### config.mk
export PLATFORM = ihp-sg13g2
export DESIGN_NAME = pla_bw_capture_fifo_flat
export DESIGN_NICKNAME = d
export VERILOG_FILES = /design/src/rtl/pla_bw_capture_fifo_if.sv /design/src/rtl/pla_bw_capture_fifo.sv /design/src/flat_wrapper.sv
export SDC_FILE = /design/constraint.sdc
export NUM_CORES = 1
export LEC_CHECK = 0
export ABC_AREA = 0
export ABC_CLOCK_PERIOD_IN_PS = 5100
export BUFFER_PORTS_ARGS = -buffer_cell sg13g2_buf_2
export CORE_MARGIN = 20
export CORE_UTILIZATION = 38
export CTS_BUF_LIST = sg13g2_buf_8
export CTS_CLUSTER_DIAMETER = 100
export DETAILED_ROUTE_END_ITERATION = 6
export SLEW_MARGIN = 25
export SYNTH_ARGS = -nofsm -noshare
export SYNTH_HDL_FRONTEND = slang
export SYNTH_SLANG_ARGS = --single-unit
### constraint.sdc
create_clock -name clk -period 5.1 [get_ports clk]
set_input_delay 0.765 -clock clk [delete_from_list [all_inputs] [get_ports clk]]
set_output_delay 0.765 -clock clk [all_outputs]
set_load 0.01 [all_outputs]
### src/rtl/pla_bw_capture_fifo_if.sv
// Handshake bundle for the bw PLA capture FIFO: upstream code/result pairs in,
// annotated head entry out, plus occupancy and lifetime push count.
interface pla_bw_capture_fifo_if #(
    parameter int DEPTH = 4
);
    localparam int LW = $clog2(DEPTH) + 1;

    logic          in_valid;
    logic          in_ready;
    logic          x0, x1, x2, x3, x4;
    logic          z00, z01, z02, z03, z04, z05, z06, z07, z08, z09;
    logic          z10, z11, z12, z13, z14, z15, z16, z17, z18, z19;
    logic          z20, z21, z22, z23, z24, z25, z26, z27;
    logic          out_valid;
    logic          out_ready;
    logic [4:0]    out_code;
    logic [27:0]   out_word;
    logic          out_parity;
    logic [4:0]    out_ones;
    logic [LW-1:0] level;
    logic [15:0]   count;

    modport master (
        output in_valid,
        output x0, x1, x2, x3, x4,
        output z00, z01, z02, z03, z04, z05, z06, z07, z08, z09,
        output z10, z11, z12, z13, z14, z15, z16, z17, z18, z19,
        output z20, z21, z22, z23, z24, z25, z26, z27,
        output out_ready,
        input  in_ready,
        input  out_valid,
        input  out_code,
        input  out_word,
        input  out_parity,
        input  out_ones,
        input  level,
        input  count
    );

    modport slave (
        input  in_valid,
        input  x0, x1, x2, x3, x4,
        input  z00, z01, z02, z03, z04, z05, z06, z07, z08, z09,
        input  z10, z11, z12, z13, z14, z15, z16, z17, z18, z19,
        input  z20, z21, z22, z23, z24, z25, z26, z27,
        input  out_ready,
        output in_ready,
        output out_valid,
        output out_code,
        output out_word,
        output out_parity,
        output out_ones,
        output level,
        output count
    );
endinterface

### src/rtl/pla_bw_capture_fifo.sv
// First-word fall-through FIFO capturing bw PLA code/result pairs, with the
// head entry annotated by its parity and population count.
module pla_bw_capture_fifo #(
    parameter int DEPTH = 4
) (
    input logic                  clk,
    input logic                  rst_n,
    pla_bw_capture_fifo_if.slave bus
);
    localparam int AW = $clog2(DEPTH);
    localparam int LW = AW + 1;
    localparam logic [LW-1:0] FULL_LEVEL = LW'(DEPTH);

    logic [32:0]   mem [DEPTH];
    logic [AW-1:0] wr_ptr;
    logic [AW-1:0] rd_ptr;
    logic [LW-1:0] lvl;
    logic [15:0]   pushes;
    logic [4:0]    in_code;
    logic [27:0]   in_word;
    logic [32:0]   head;
    logic [4:0]    ones;
    logic          push;
    logic          pop;
    logic          full;
    logic          empty;

    assign in_code = {bus.x4, bus.x3, bus.x2, bus.x1, bus.x0};
    assign in_word = {bus.z27, bus.z26, bus.z25, bus.z24, bus.z23, bus.z22, bus.z21,
                      bus.z20, bus.z19, bus.z18, bus.z17, bus.z16, bus.z15, bus.z14,
                      bus.z13, bus.z12, bus.z11, bus.z10, bus.z09, bus.z08, bus.z07,
                      bus.z06, bus.z05, bus.z04, bus.z03, bus.z02, bus.z01, bus.z00};

    // Readiness looks only at occupancy, so a full FIFO never admits a pair
    // even while the head is leaving.
    assign full          = (lvl == FULL_LEVEL);
    assign empty         = (lvl == '0);
    assign bus.in_ready  = rst_n & ~full;
    assign bus.out_valid = rst_n & ~empty;
    assign push          = bus.in_valid & bus.in_ready;
    assign pop           = bus.out_valid & bus.out_ready;

    // Storage carries no reset; stale contents are hidden by the output gate.
    always_ff @(posedge clk) begin
        if (push) begin
            mem[wr_ptr] <= {in_code, in_word};
        end
    end

    always_ff @(posedge clk) begin
        if (!rst_n) begin
            wr_ptr <= '0;
            rd_ptr <= '0;
            lvl    <= '0;
            pushes <= '0;
        end else begin
            if (push) begin
                wr_ptr <= wr_ptr + AW'(1);
            end
            if (pop) begin
                rd_ptr <= rd_ptr + AW'(1);
            end
            case ({push, pop})
                2'b10:   lvl <= lvl + LW'(1);
                2'b01:   lvl <= lvl - LW'(1);
                default: lvl <= lvl;
            endcase
            if (push && (pushes != 16'hFFFF)) begin
                pushes <= pushes + 16'd1;
            end
        end
    end

    assign head = bus.out_valid ? mem[rd_ptr] : '0;

    always_comb begin
        ones = '0;
        for (int i = 0; i < 28; i++) begin
            ones = ones + {4'd0, head[i]};
        end
    end

    assign bus.out_code   = head[32:28];
    assign bus.out_word   = head[27:0];
    assign bus.out_parity = ^head[27:0];
    assign bus.out_ones   = ones;
    assign bus.level      = lvl;
    assign bus.count      = pushes;
endmodule

### src/flat_wrapper.sv
// flat-port wrapper written by rule: the top's interface ports become plain ports
module pla_bw_capture_fifo_flat 
#(
    parameter int DEPTH = 4
)
  (clk, rst_n, bus_in_valid, bus_x0, bus_x1, bus_x2, bus_x3, bus_x4, bus_z00, bus_z01, bus_z02, bus_z03, bus_z04, bus_z05, bus_z06, bus_z07, bus_z08, bus_z09, bus_z10, bus_z11, bus_z12, bus_z13, bus_z14, bus_z15, bus_z16, bus_z17, bus_z18, bus_z19, bus_z20, bus_z21, bus_z22, bus_z23, bus_z24, bus_z25, bus_z26, bus_z27, bus_out_ready, bus_in_ready, bus_out_valid, bus_out_code, bus_out_word, bus_out_parity, bus_out_ones, bus_level, bus_count);
  pla_bw_capture_fifo_if #(.DEPTH(DEPTH)) bus_i ();
  input logic clk;
  input logic rst_n;
  input wire logic [$bits(bus_i.in_valid)-1:0] bus_in_valid;
  input wire logic [$bits(bus_i.x0)-1:0] bus_x0;
  input wire logic [$bits(bus_i.x1)-1:0] bus_x1;
  input wire logic [$bits(bus_i.x2)-1:0] bus_x2;
  input wire logic [$bits(bus_i.x3)-1:0] bus_x3;
  input wire logic [$bits(bus_i.x4)-1:0] bus_x4;
  input wire logic [$bits(bus_i.z00)-1:0] bus_z00;
  input wire logic [$bits(bus_i.z01)-1:0] bus_z01;
  input wire logic [$bits(bus_i.z02)-1:0] bus_z02;
  input wire logic [$bits(bus_i.z03)-1:0] bus_z03;
  input wire logic [$bits(bus_i.z04)-1:0] bus_z04;
  input wire logic [$bits(bus_i.z05)-1:0] bus_z05;
  input wire logic [$bits(bus_i.z06)-1:0] bus_z06;
  input wire logic [$bits(bus_i.z07)-1:0] bus_z07;
  input wire logic [$bits(bus_i.z08)-1:0] bus_z08;
  input wire logic [$bits(bus_i.z09)-1:0] bus_z09;
  input wire logic [$bits(bus_i.z10)-1:0] bus_z10;
  input wire logic [$bits(bus_i.z11)-1:0] bus_z11;
  input wire logic [$bits(bus_i.z12)-1:0] bus_z12;
  input wire logic [$bits(bus_i.z13)-1:0] bus_z13;
  input wire logic [$bits(bus_i.z14)-1:0] bus_z14;
  input wire logic [$bits(bus_i.z15)-1:0] bus_z15;
  input wire logic [$bits(bus_i.z16)-1:0] bus_z16;
  input wire logic [$bits(bus_i.z17)-1:0] bus_z17;
  input wire logic [$bits(bus_i.z18)-1:0] bus_z18;
  input wire logic [$bits(bus_i.z19)-1:0] bus_z19;
  input wire logic [$bits(bus_i.z20)-1:0] bus_z20;
  input wire logic [$bits(bus_i.z21)-1:0] bus_z21;
  input wire logic [$bits(bus_i.z22)-1:0] bus_z22;
  input wire logic [$bits(bus_i.z23)-1:0] bus_z23;
  input wire logic [$bits(bus_i.z24)-1:0] bus_z24;
  input wire logic [$bits(bus_i.z25)-1:0] bus_z25;
  input wire logic [$bits(bus_i.z26)-1:0] bus_z26;
  input wire logic [$bits(bus_i.z27)-1:0] bus_z27;
  input wire logic [$bits(bus_i.out_ready)-1:0] bus_out_ready;
  output wire logic [$bits(bus_i.in_ready)-1:0] bus_in_ready;
  output wire logic [$bits(bus_i.out_valid)-1:0] bus_out_valid;
  output wire logic [$bits(bus_i.out_code)-1:0] bus_out_code;
  output wire logic [$bits(bus_i.out_word)-1:0] bus_out_word;
  output wire logic [$bits(bus_i.out_parity)-1:0] bus_out_parity;
  output wire logic [$bits(bus_i.out_ones)-1:0] bus_out_ones;
  output wire logic [$bits(bus_i.level)-1:0] bus_level;
  output wire logic [$bits(bus_i.count)-1:0] bus_count;
  assign bus_i.in_valid = bus_in_valid;
  assign bus_i.x0 = bus_x0;
  assign bus_i.x1 = bus_x1;
  assign bus_i.x2 = bus_x2;
  assign bus_i.x3 = bus_x3;
  assign bus_i.x4 = bus_x4;
  assign bus_i.z00 = bus_z00;
  assign bus_i.z01 = bus_z01;
  assign bus_i.z02 = bus_z02;
  assign bus_i.z03 = bus_z03;
  assign bus_i.z04 = bus_z04;
  assign bus_i.z05 = bus_z05;
  assign bus_i.z06 = bus_z06;
  assign bus_i.z07 = bus_z07;
  assign bus_i.z08 = bus_z08;
  assign bus_i.z09 = bus_z09;
  assign bus_i.z10 = bus_z10;
  assign bus_i.z11 = bus_z11;
  assign bus_i.z12 = bus_z12;
  assign bus_i.z13 = bus_z13;
  assign bus_i.z14 = bus_z14;
  assign bus_i.z15 = bus_z15;
  assign bus_i.z16 = bus_z16;
  assign bus_i.z17 = bus_z17;
  assign bus_i.z18 = bus_z18;
  assign bus_i.z19 = bus_z19;
  assign bus_i.z20 = bus_z20;
  assign bus_i.z21 = bus_z21;
  assign bus_i.z22 = bus_z22;
  assign bus_i.z23 = bus_z23;
  assign bus_i.z24 = bus_z24;
  assign bus_i.z25 = bus_z25;
  assign bus_i.z26 = bus_z26;
  assign bus_i.z27 = bus_z27;
  assign bus_i.out_ready = bus_out_ready;
  assign bus_in_ready = bus_i.in_ready;
  assign bus_out_valid = bus_i.out_valid;
  assign bus_out_code = bus_i.out_code;
  assign bus_out_word = bus_i.out_word;
  assign bus_out_parity = bus_i.out_parity;
  assign bus_out_ones = bus_i.out_ones;
  assign bus_level = bus_i.level;
  assign bus_count = bus_i.count;
  pla_bw_capture_fifo #(.DEPTH(DEPTH)) u_core (.clk(clk), .rst_n(rst_n), .bus(bus_i));
endmodule
* Word-level counts from Yosys, hierarchy flattened
Memories as Yosys holds them, arrays and structs flattened. A register that Yosys moved wholly into a read port is not among the register bits. Index checks and enable logic that the tools add are counted.
Word-level totals: register bits 23, memory bits (writable) 132, bits of input ports 37, output and inout bits 60, memories 1
Memories:
- u_core.mem | words 4, width 33, read ports 1, clocked after memory_dff 1, wr ports 1, RTL line pla_bw_capture_fifo.sv:14 | logic [32:0] mem [DEPTH];
Operators by class: add/sub/neg operators 32, equality and inequality tests 4, mux-type cells 6, bitwise operators 6, reductions and logical operators 4
Operators with widths (count):
- 5-bit by 1-bit adder with 5-bit output | 26
- 33-bit 2-to-1 mux | 1
- 28-bit parity | 1
- 16-bit by 1-bit adder with 16-bit output (second input constant) | 1
- 16-bit != test (second input constant) | 1
- 3-bit one-hot mux with 2 select lines | 1
- 2-bit by 1-bit adder with 2-bit output (second input constant) | 2
- 1-bit bitwise AND | 4
- 2-bit 2-to-1 mux | 2
- 3-bit by 1-bit adder with 3-bit output (second input constant) | 1
- 3-bit equality test (second input constant) | 1
- 3-bit zero test | 1
- 3-bit by 1-bit subtractor with 3-bit output (second input constant) | 1
- 1-bit by 1-bit adder with 2-bit output | 1
- 2-bit by 1-bit equality test with 1-bit output (second input constant) | 1
- 2-bit equality test (second input constant) | 1
- 1-bit 2-to-1 mux | 2
- 1-bit inverter | 2
- 2-bit nonzero test | 1
- 1-bit logical AND | 1

* Longest topological paths before layout
Gate-level depths: netlist (run 1).
depth after elaboration 31, gate-level depth with buffers 19

* Least setup slack after synthesis (run 1)
OpenSTA, ideal clock, no wires.
kind input -> output, start input port rst_n, end output port bus_out_ones[4], arrival 2677 ps, data required time 4335 ps, slack 1658 ps, cell stages on the path 14, buffers on the path 2, cells stage by stage nand2b_1 -> buf_1 -> nor3_2 -> nand2_1 -> xnor2_1 -> xnor2_1 -> and2_1 -> a221oi_1 -> nand4_1 -> or3_1 -> buf_1 -> a22oi_1 -> nor3_2 -> a221oi_1
Between the ends: longest elaborated chain between the ends 29
RTL lines:
- start, declared | RTL line flat_wrapper.sv:9 | input logic rst_n;
- 1-bit bitwise AND * | RTL line pla_bw_capture_fifo.sv:39 | assign bus.out_valid = rst_n & ~empty;
- 33-bit 2-to-1 mux * | RTL line pla_bw_capture_fifo.sv:74 | assign head = bus.out_valid ? mem[rd_ptr] : '0;
- 1-bit by 1-bit adder with 2-bit output | RTL line pla_bw_capture_fifo.sv:79 | ones = ones + {4'd0, head[i]};
- 5-bit by 1-bit adder with 5-bit output (25 in a row) | RTL line pla_bw_capture_fifo.sv:79
- 5-bit by 1-bit adder with 5-bit output * | RTL line pla_bw_capture_fifo.sv:79
- end, declared | RTL line flat_wrapper.sv:50 | output wire logic [$bits(bus_i.out_ones)-1:0] bus_out_ones;
Every way passes the cells marked *; elsewhere a longest branch is shown, timed or not.

==> results_dict.tcl, run 1 <==
set metrics [dict create \
    drc_errors 0 \
    grt_overflow 0 \
    place.gp.congestion 0.512 \
    crit_path_frequent_cell "a221oi_1" \
    cts_tree "built" \
    yosys-top-cells-count "dfrbpq_1, mux2_1, xnor2_1, nor2_1, and2_1" \
    finalCritPeriodShare_pct 87.7 \
    timing.hold.ws_ns 0.314 \
    synth_area_um2 16000 \
    drv_fanout 1 \
    routed_wl_um 29200 \
    cts_buffer_depth 3 \
    place_inst 1021 \
    maxSlewViolCount 0 \
    wl_metal2_um 15700 \
    path_class "flip-flop to output port" \
    htree_levels 5 \
    critical_path_buf_inv_count 4 \
    cp_slowest_cell "mux4_1" \
    metal3_length_um 13200 \
    grt_pass1_vias 6642 \
    synth.most_common_cell "dfrbpq_1" \
    syn_area_per_cell_um2 20.5 \
    synth_area_leader_cell "dfrbpq_1" \
    routed_via_density 5.71 \
    critPathCaptureType "output port" \
    cts_resized 0 \
    syn_to_final_growth_pct 18.2 \
    start_util_pct 39.0 \
    cts_num_sinks 157 \
    crit_fanout 8 \
    synth_cell_types 36 \
    final_nets 1109 \
    diodes 0 \
    critPathMaxStageDelay_ns 0.43 \
    hold_violations 0 \
    status "finished with violations" \
    io_buffers 96 \
    ys_seq_elements 157 \
    synth-simple-area-share_pct 12.6 \
    synthMuxAreaShare_pct 23.5 \
    taps 0 \
    path_delay_family "simple AND/OR/NAND/NOR gates" \
    cp-start-kind "flip-flop" \
    drive_above_1_share_pct 14.4 \
    drtAntennaViolNets 0 \
    wl_per_cell_um 27.2 \
    drt_iter0_drc 217 \
    yosys_warnings 1 \
    synth-main-ff-cell "dfrbpq_1" \
    worst_pin_slew_ns 0.644 \
    crit_chain "buf_2 > buf_1 > mux4_1 > nand2_1 > o21ai_1 > a221oi_1 > and4_1 > or2_1 > buf_1 > nor2_1 > a221oi_1 > nand4_1 > o21ai_1 > a22oi_1 > nor3_2 > a221oi_1 > buf_2" \
    power_density_nw_per_um2 211 \
    dp_hpwl_um 23000 \
    total_power_w 0.00399 \
    numCtsBuffers 49 \
    wl_metal4_um 263 \
    relSlewSlack_pct 74.3 \
    clock.fmax_mhz 224 \
    yosysSeqAreaShare_pct 48.0 \
    crit_required_ns 4.34 \
    utilization_pct 46.1 \
    cap_viol_max_count 0 \
    cp.arrival_ns 3.71 \
    cts.clk_slew.worst_paths_ns 0.02 \
    ir_drop_uv 5130 \
    grt_max_degree 17 \
    grtUsageTotal_pct 6.44 \
    skew_ns 0.00560 \
    postCtsSetupBuffers 0 \
    io-pin-count 97 \
    p_leak_nw 1490 \
    synth_comb_area_leader "multiplexers" \
    antenna_found_initial 0 \
    setup_violations 0 \
    instances_no_fill 1073 \
    drt_pass1_iterations 4 \
    violations "max-fanout violations" \
    fp.dieW_um 245 \
    hold_path.class "flip-flop to flip-flop" \
    synthCells 780 \
    chipHeight_um 245 \
    core_um2 41100 \
    ctsHoldBuffers 0 \
    synth_area_leaders "dfrbpq_1, mux2_1, mux4_1" \
    rows 53 \
    die_area_um2 60200 \
    min_period_ns 4.47 \
    synth_top_area_share_pct 48.0 \
    grt_pass1_wl_um 45100 \
    rsz0062_at_grt "no" \
    root_buffer "buf_8" \
    synth-compound-area-share_pct 5.13 \
    clk_latency_ns 0.30 \
    synth_xor_area_share_pct 6.43 \
    via_count 6130 \
    fin_setup_tns_ns 0 \
]
[stage by stage]
step                area (um2)  setup WS (ns)
floorplan                17200           1.66
global placement         17800          0.979
detailed placement       17800          0.912
CTS                      18900          0.582
global route             18900          0.245
finish                   18900          0.627
[routing by layer]
layer / vias up / GRT usage, % / part of all wire [%]
Metal5: - / 0 / 0
Metal4: 0 / 0 / 0.90
Metal3: 67 / 10.5 / 45
Metal2: 2719 / 15.8 / 54
Metal1: 3344 / - / -
[flip-flops by register name, summed over array words and instances, names as in the netlist, named ones only]
signal and flops:
u_core.rd_ptr 2, u_core.bus.count 16, u_core.bus.level 3, u_core.mem 132, u_core.wr_ptr 2
[layout by cell type, fill, tap and decap left out, types with 31 or more instances in the layout]
cell and instances:
mux2_1 138, tiehi 157, xnor2_1 50, buf_1 49, buf_8 49, buf_2 97, nor2_1 48, o21ai_1 31
and2_1 42, dfrbpq_1 157, nand2_1 41, mux4_1 33
[cell families (layout without fill, tap and decap cells)]
family          Yosys count  after routing
flops                   157            157
other cells               1            157
xor+xnor                 71             71
buf+inv                  74            211
simple gates            224            224
compound gates           82             82
mux                     171            171
[cell type report]
type / count / area (um2)
clock buffer: 49 / 1160
clock inverter: 3 / 16.3
fill: 2382 / 22100
inverter: 13 / 70.8
multi-input combinational: 548 / 7640
sequential: 157 / 7690
tie: 157 / 1140
timing repair buffer: 146 / 1240
[final timing paths]
path,startpoint,endpoint,slack (ns),depth (start not counted)
hold reg to reg,u_core.mem[0][2],u_core.mem[0][2],0.31,1
hold / removal,u_core.mem[0][2],u_core.mem[0][2],0.31,1
setup reg to reg,u_core.bus.level[0],u_core.mem[2][23],2.71,9
setup / recovery,flip-flop,bus_out_ones[4],0.63,17
[worst register-to-register path, stage by stage (launching register included)]
cell and delay (ns):
dfrbpq_1 0.18, buf_1 0.17, nor2b_1 0.09, a21oi_1 0.14
nand2_1 0.21, nor3_1 0.56, buf_1 0.32, buf_1 0.17
buf_1 0.24, mux2_1 0.21
[power breakdown]
part           internal (W)  switching [W]  total [W]
clock network      0.000704       0.000366    0.00107
registers           0.00198      0.0000821    0.00206
logic              0.000415       0.000447   0.000862
total               0.00310       0.000895    0.00399
Power figures use the tool's default switching activity.
==> inputs of run 2 (changes only) <==
--- a/config.mk
+++ b/config.mk
@@ -9,7 +9,7 @@
 export ABC_CLOCK_PERIOD_IN_PS = 5100
 export BUFFER_PORTS_ARGS = -buffer_cell sg13g2_buf_2
 export CORE_MARGIN = 20
-export CORE_UTILIZATION = 38
+export CORE_UTILIZATION = 45
 export CTS_BUF_LIST = sg13g2_buf_8
 export CTS_CLUSTER_DIAMETER = 100
 export DETAILED_ROUTE_END_ITERATION = 6
==> results_dict.tcl, run 2 (same netlist as run 1, synthesis figures left out) <==
set metrics [dict create \
    routed_via_density 5.72 \
    drive_above_1_share_pct 14.4 \
    violations "max-fanout violations" \
    htree_levels 5 \
    clk_latency_ns 0.30 \
    cts_num_sinks 157 \
    placedInstanceArea_um2 17800 \
    regMostFlops "u_core.mem" \
    p_leak_nw 1110 \
    finalCritPeriodShare_pct 88.6 \
    final_nets 1108 \
    internal-power_w 0.00310 \
    cp.arrival_ns 3.75 \
    ir_drop_uv 10200 \
    cp_slowest_cell "buf_1" \
    utilization_pct 54.3 \
    crit_fanout 8 \
    diodes 0 \
    skew_ns 0.00261 \
    io_buffers 96 \
    core_um2 34900 \
    p_sw_share_pct 22.4 \
    maxSlewViolCount 0 \
    routed_wl_um 28000 \
    path_delay_family "buffers and inverters" \
    grtUsageTotal_pct 7.19 \
    path_class "flip-flop to output port" \
    wl_per_cell_um 26.1 \
    drt_iter0_drc 216 \
    rsz0062_at_grt "no" \
    crit_required_ns 4.34 \
    timing.hold.ws_ns 0.314 \
    clock.fmax_mhz 221 \
    drv_fanout 1 \
    dp_hpwl_um 22000 \
    chipHeight_um 229 \
    grt_pass1_vias 6609 \
    place.gp.congestion 0.514 \
    cts.clk_slew.worst_paths_ns 0.02 \
    grt_pass1_wl_um 43400 \
    combPwrFrac_pct 21.7 \
    worst_pin_slew_ns 0.637 \
    min_period_ns 4.52 \
    relSlewSlack_pct 74.6 \
    root_buffer "buf_8" \
    antenna_found_initial 0 \
    fp.dieW_um 229 \
    clkPwrFrac_pct 26.8 \
    grt_max_degree 17 \
    final_cell_mix "dfrbpq_1, tiehi, mux2_1" \
    cts_buffer_depth 3 \
    place_ws_ns 0.864 \
    rows 49 \
    drtAntennaViolNets 0 \
    power_frac_seq_pct 51.5 \
    largest_reg_flops 132 \
    status "finished with violations" \
    die_area_um2 52300 \
    fin_setup_tns_ns 0 \
    crit_chain "buf_1 > buf_2 > mux4_1 > buf_1 > nor2_1 > a21o_1 > a221oi_1 > and4_1 > or2_1 > buf_1 > nor3_1 > a221oi_1 > nand4_1 > o21ai_1 > a22oi_1 > nor3_2 > a221oi_1 > buf_2" \
    cp-start-kind "flip-flop" \
    taps 0 \
    hold_path.class "flip-flop to flip-flop" \
    cts_tree "built" \
    setup_violations 0 \
    critPathMaxStageDelay_ns 0.31 \
    critical_path_buf_inv_count 5 \
    drt_pass1_iterations 4 \
    p_switching_w 0.000894 \
    hold_violations 0 \
    setup_slack_ns 0.582 \
    numCtsBuffers 49 \
    via_count 6130 \
    start_util_pct 46.0 \
    cap_viol_max_count 0 \
    postCtsSetupBuffers 0 \
    ctsHoldBuffers 0 \
    io-pin-count 97 \
    layout.cell_area.non_filler_um2 18900 \
    cts_resized 0 \
    syn_to_final_growth_pct 18.2 \
    grt_overflow 0 \
    power_density_nw_per_um2 211 \
    critPathCaptureType "output port" \
    r2r_setup_slack_ns 2.82 \
    drc_errors 0 \
]
-- run 2: cell count changes in the layout (fill, tap and decap cells not counted), sizes merged --
cell,change
buf,-1
-- run 2: area by class of cell --
cell class | instances | area (um2)
Inverter | 13 | 70.8
Fill cell | 1862 | 15900
Clock buffer | 49 | 1160
Tie cell | 157 | 1140
Sequential cell | 157 | 7690
Timing Repair Buffer | 145 | 1230
Multi-Input combinational cell | 548 | 7640
Clock inverter | 3 | 16.3
-- run 2: metrics by stage --
stage	instances	power, W
2_1_floorplan	936	0.00274
3_3_place_gp	1020	0.00292
3_5_place_dp	1020	0.00293
4_1_cts	1072	0.00401
5_1_grt	1072	0.00417
6_report	1072	0.00399
-- run 2: final timing paths --
path                        from                 to  cells after the start
min reg2reg    u_core.mem[3][31]  u_core.mem[3][31]                      1
max reg2reg  u_core.bus.level[0]  u_core.mem[0][27]                      8
min            u_core.mem[3][31]  u_core.mem[3][31]                      1
max                    flip-flop    bus_out_ones[4]                     18
-- run 2: layer usage --
metal	wire (um)	GRT usage, %	vias up
Metal2	14500	17.0	2719
Metal5	0	0	-
Metal1	-	-	3348
Metal4	340	0.0675	0
Metal3	13200	12.2	63
-- run 2: power groups by stage --
| stage | combinational, W | clock, W | sequential (W) |
|---|---|---|---|
| 6_report | 0.000867 | 0.00107 | 0.00206 |
| 3_5_place_dp | 0.000864 | 0 | 0.00207 |
| 4_1_cts | 0.000868 | 0.00109 | 0.00206 |
| 3_3_place_gp | 0.000856 | 0 | 0.00207 |
| 2_1_floorplan | 0.000702 | 0 | 0.00204 |
| 5_1_grt | 0.000953 | 0.00114 | 0.00208 |
==> inputs of run 3 (changes only) <==
--- a/config.mk
+++ b/config.mk
@@ -8,6 +8,7 @@
 export ABC_AREA = 0
 export ABC_CLOCK_PERIOD_IN_PS = 5100
 export BUFFER_PORTS_ARGS = -buffer_cell sg13g2_buf_2
+export CORE_ASPECT_RATIO = 0.9
 export CORE_MARGIN = 20
 export CORE_UTILIZATION = 45
 export CTS_BUF_LIST = sg13g2_buf_8
==> results_dict.tcl, run 3 (same netlist as run 1, synthesis figures left out) <==
set metrics [dict create \
    ff_latch_area_um2 7690 \
    rows 46 \
    maxSlewViolCount 0 \
    via_count 6227 \
    fillers 1866 \
    cp-start-kind "flip-flop" \
    cts_buffer_depth 3 \
    regMostFlops "u_core.mem" \
    drc_errors 0 \
    htree_levels 5 \
    clk_latency_ns 0.31 \
    numCtsBuffers 49 \
    chipHeight_um 219 \
    fin_setup_tns_ns 0 \
    crit_required_ns 4.34 \
    grt_max_degree 17 \
    use_metal4_pct 0 \
    rsz0062_at_grt "no" \
    wl_per_cell_um 26.9 \
    holdPathStages 1 \
    drv_fanout 1 \
    skew_ns 0.00835 \
    setup_slack_ns 0.603 \
    hold_violations 0 \
    path_depth 16 \
    ir_drop_uv 5840 \
    grt_busiest_layer "Metal2" \
    p_leak_nw 1080 \
    path_delay_family "XOR/XNOR gates" \
    cts_num_sinks 157 \
    critPathMaxStageDelay_ns 0.36 \
    multi_input_area_um2 7640 \
    total_power_w 0.00400 \
    cap_viol_max_count 0 \
    ctsHoldBuffers 0 \
    final_cell_mix "dfrbpq_1, tiehi, mux2_1" \
    path_class "flip-flop to output port" \
    grt_overflow 0 \
    die_area_um2 52300 \
    routed_wl_um 28800 \
    metal3_usage_pct 12.5 \
    cp_slowest_cell "dfrbpq_1" \
    power_density_nw_per_um2 211 \
    io-pin-count 97 \
    drive_above_1_share_pct 14.5 \
    clock.fmax_mhz 222 \
    use_metal2_pct 17.5 \
    finalCritPeriodShare_pct 88.2 \
    violations "max-fanout violations" \
    min_period_ns 4.50 \
    final_nets 1110 \
    drt_pass1_iterations 4 \
    crit_chain "buf_4 > buf_1 > mux4_1 > xnor2_1 > xnor2_1 > xnor2_1 > xnor2_1 > and3_1 > and2_1 > a221oi_1 > nand4_1 > o21ai_1 > a22oi_1 > nor3_2 > xnor2_1 > buf_2" \
    dp_hpwl_um 22500 \
    place.gp.congestion 0.516 \
    status "finished with violations" \
    postCtsSetupBuffers 0 \
    rr_worst_depth 10 \
    cts_resized 0 \
    grt_pass1_vias 6777 \
    core_um2 34600 \
    fp.dieW_um 239 \
    diodes 0 \
    grt_pass1_wl_um 45100 \
    hold_path.class "flip-flop to flip-flop" \
    drtAntennaViolNets 0 \
    critPathCaptureType "output port" \
    relSlewSlack_pct 68.7 \
    setup_violations 0 \
    antenna_found_initial 0 \
    cp.arrival_ns 3.73 \
    crit_path_frequent_cell "xnor2_1" \
    worst_pin_slew_ns 0.785 \
    taps 0 \
    place_ws_ns 0.909 \
    root_buffer "buf_8" \
    drt_iter0_drc 228 \
    cts.clk_slew.worst_paths_ns 0.03 \
    critical_path_buf_inv_count 3 \
    routed_via_density 5.80 \
    syn_to_final_growth_pct 18.3 \
    cts_tree "built" \
    grtUsageTotal_pct 7.37 \
    crit_fanout 7 \
    io_buffers 96 \
    largest_reg_flops 132 \
    start_util_pct 46.4 \
]
-- run 3: cell count changes in the layout (fill, tap and decap cells not counted) --
| cell | before | now |
|---|---|---|
| buf_2 | 97 | 98 |
| buf_4 | 0 | 1 |
-- run 3: final cells by class --
class	count	area share (%)
Inverter	13	0.373
Clock buffer	49	6.09
Sequential cell	157	40.6
Clock inverter	3	0.0861
Multi-Input combinational cell	548	40.3
Tie cell	157	6.01
Timing Repair Buffer	147	6.60
-- run 3: path summary, 6_finish.rpt --
path / start / endpoint / slack [ns]
max: flip-flop / bus_out_ones[3] / 0.60
min: u_core.mem[1][18] / u_core.mem[1][18] / 0.31
max reg2reg: u_core.bus.level[0] / u_core.mem[1][11] / 2.77
min reg2reg: u_core.mem[1][18] / u_core.mem[1][18] / 0.31
-- run 3: worst register-to-register path, stage by stage (launching register included) --
cell	delay (ns)
dfrbpq_1	0.18
buf_1	0.16
nor2b_1	0.09
a21oi_1	0.13
and2_1	0.17
nand2_1	0.11
nor2_1	0.32
buf_1	0.29
buf_1	0.32
buf_1	0.24
mux2_1	0.20
-- run 3: report_power, final --
group	internal, W	switching [W]
Clock	0.000704	0.000372
Combinational	0.000415	0.000444
Sequential	0.00198	0.0000816
-- run 3: routing by layer --
layer	wire length [um]	part of all wire, %	vias to the layer above
Metal2	15000	52	2800
Metal5	0	0	-
Metal1	-	-	3351
Metal3	13400	46	76
Metal4	413	1.4	0
-- run 3: stage by stage --
step | instance area (um2) | instances | hold WS (ns) | utilization, %
6_report | 19000 | 1074 | 0.314 | 54.9
5_1_grt | 19000 | 1074 | 0.323 | 54.9
4_1_cts | 19000 | 1074 | 0.317 | 54.9
3_5_place_dp | 17800 | 1022 | 0.310 | 51.5
3_3_place_gp | 17800 | 1022 | 0.308 | 51.5
2_1_floorplan | 17200 | 936 | 0.299 | -
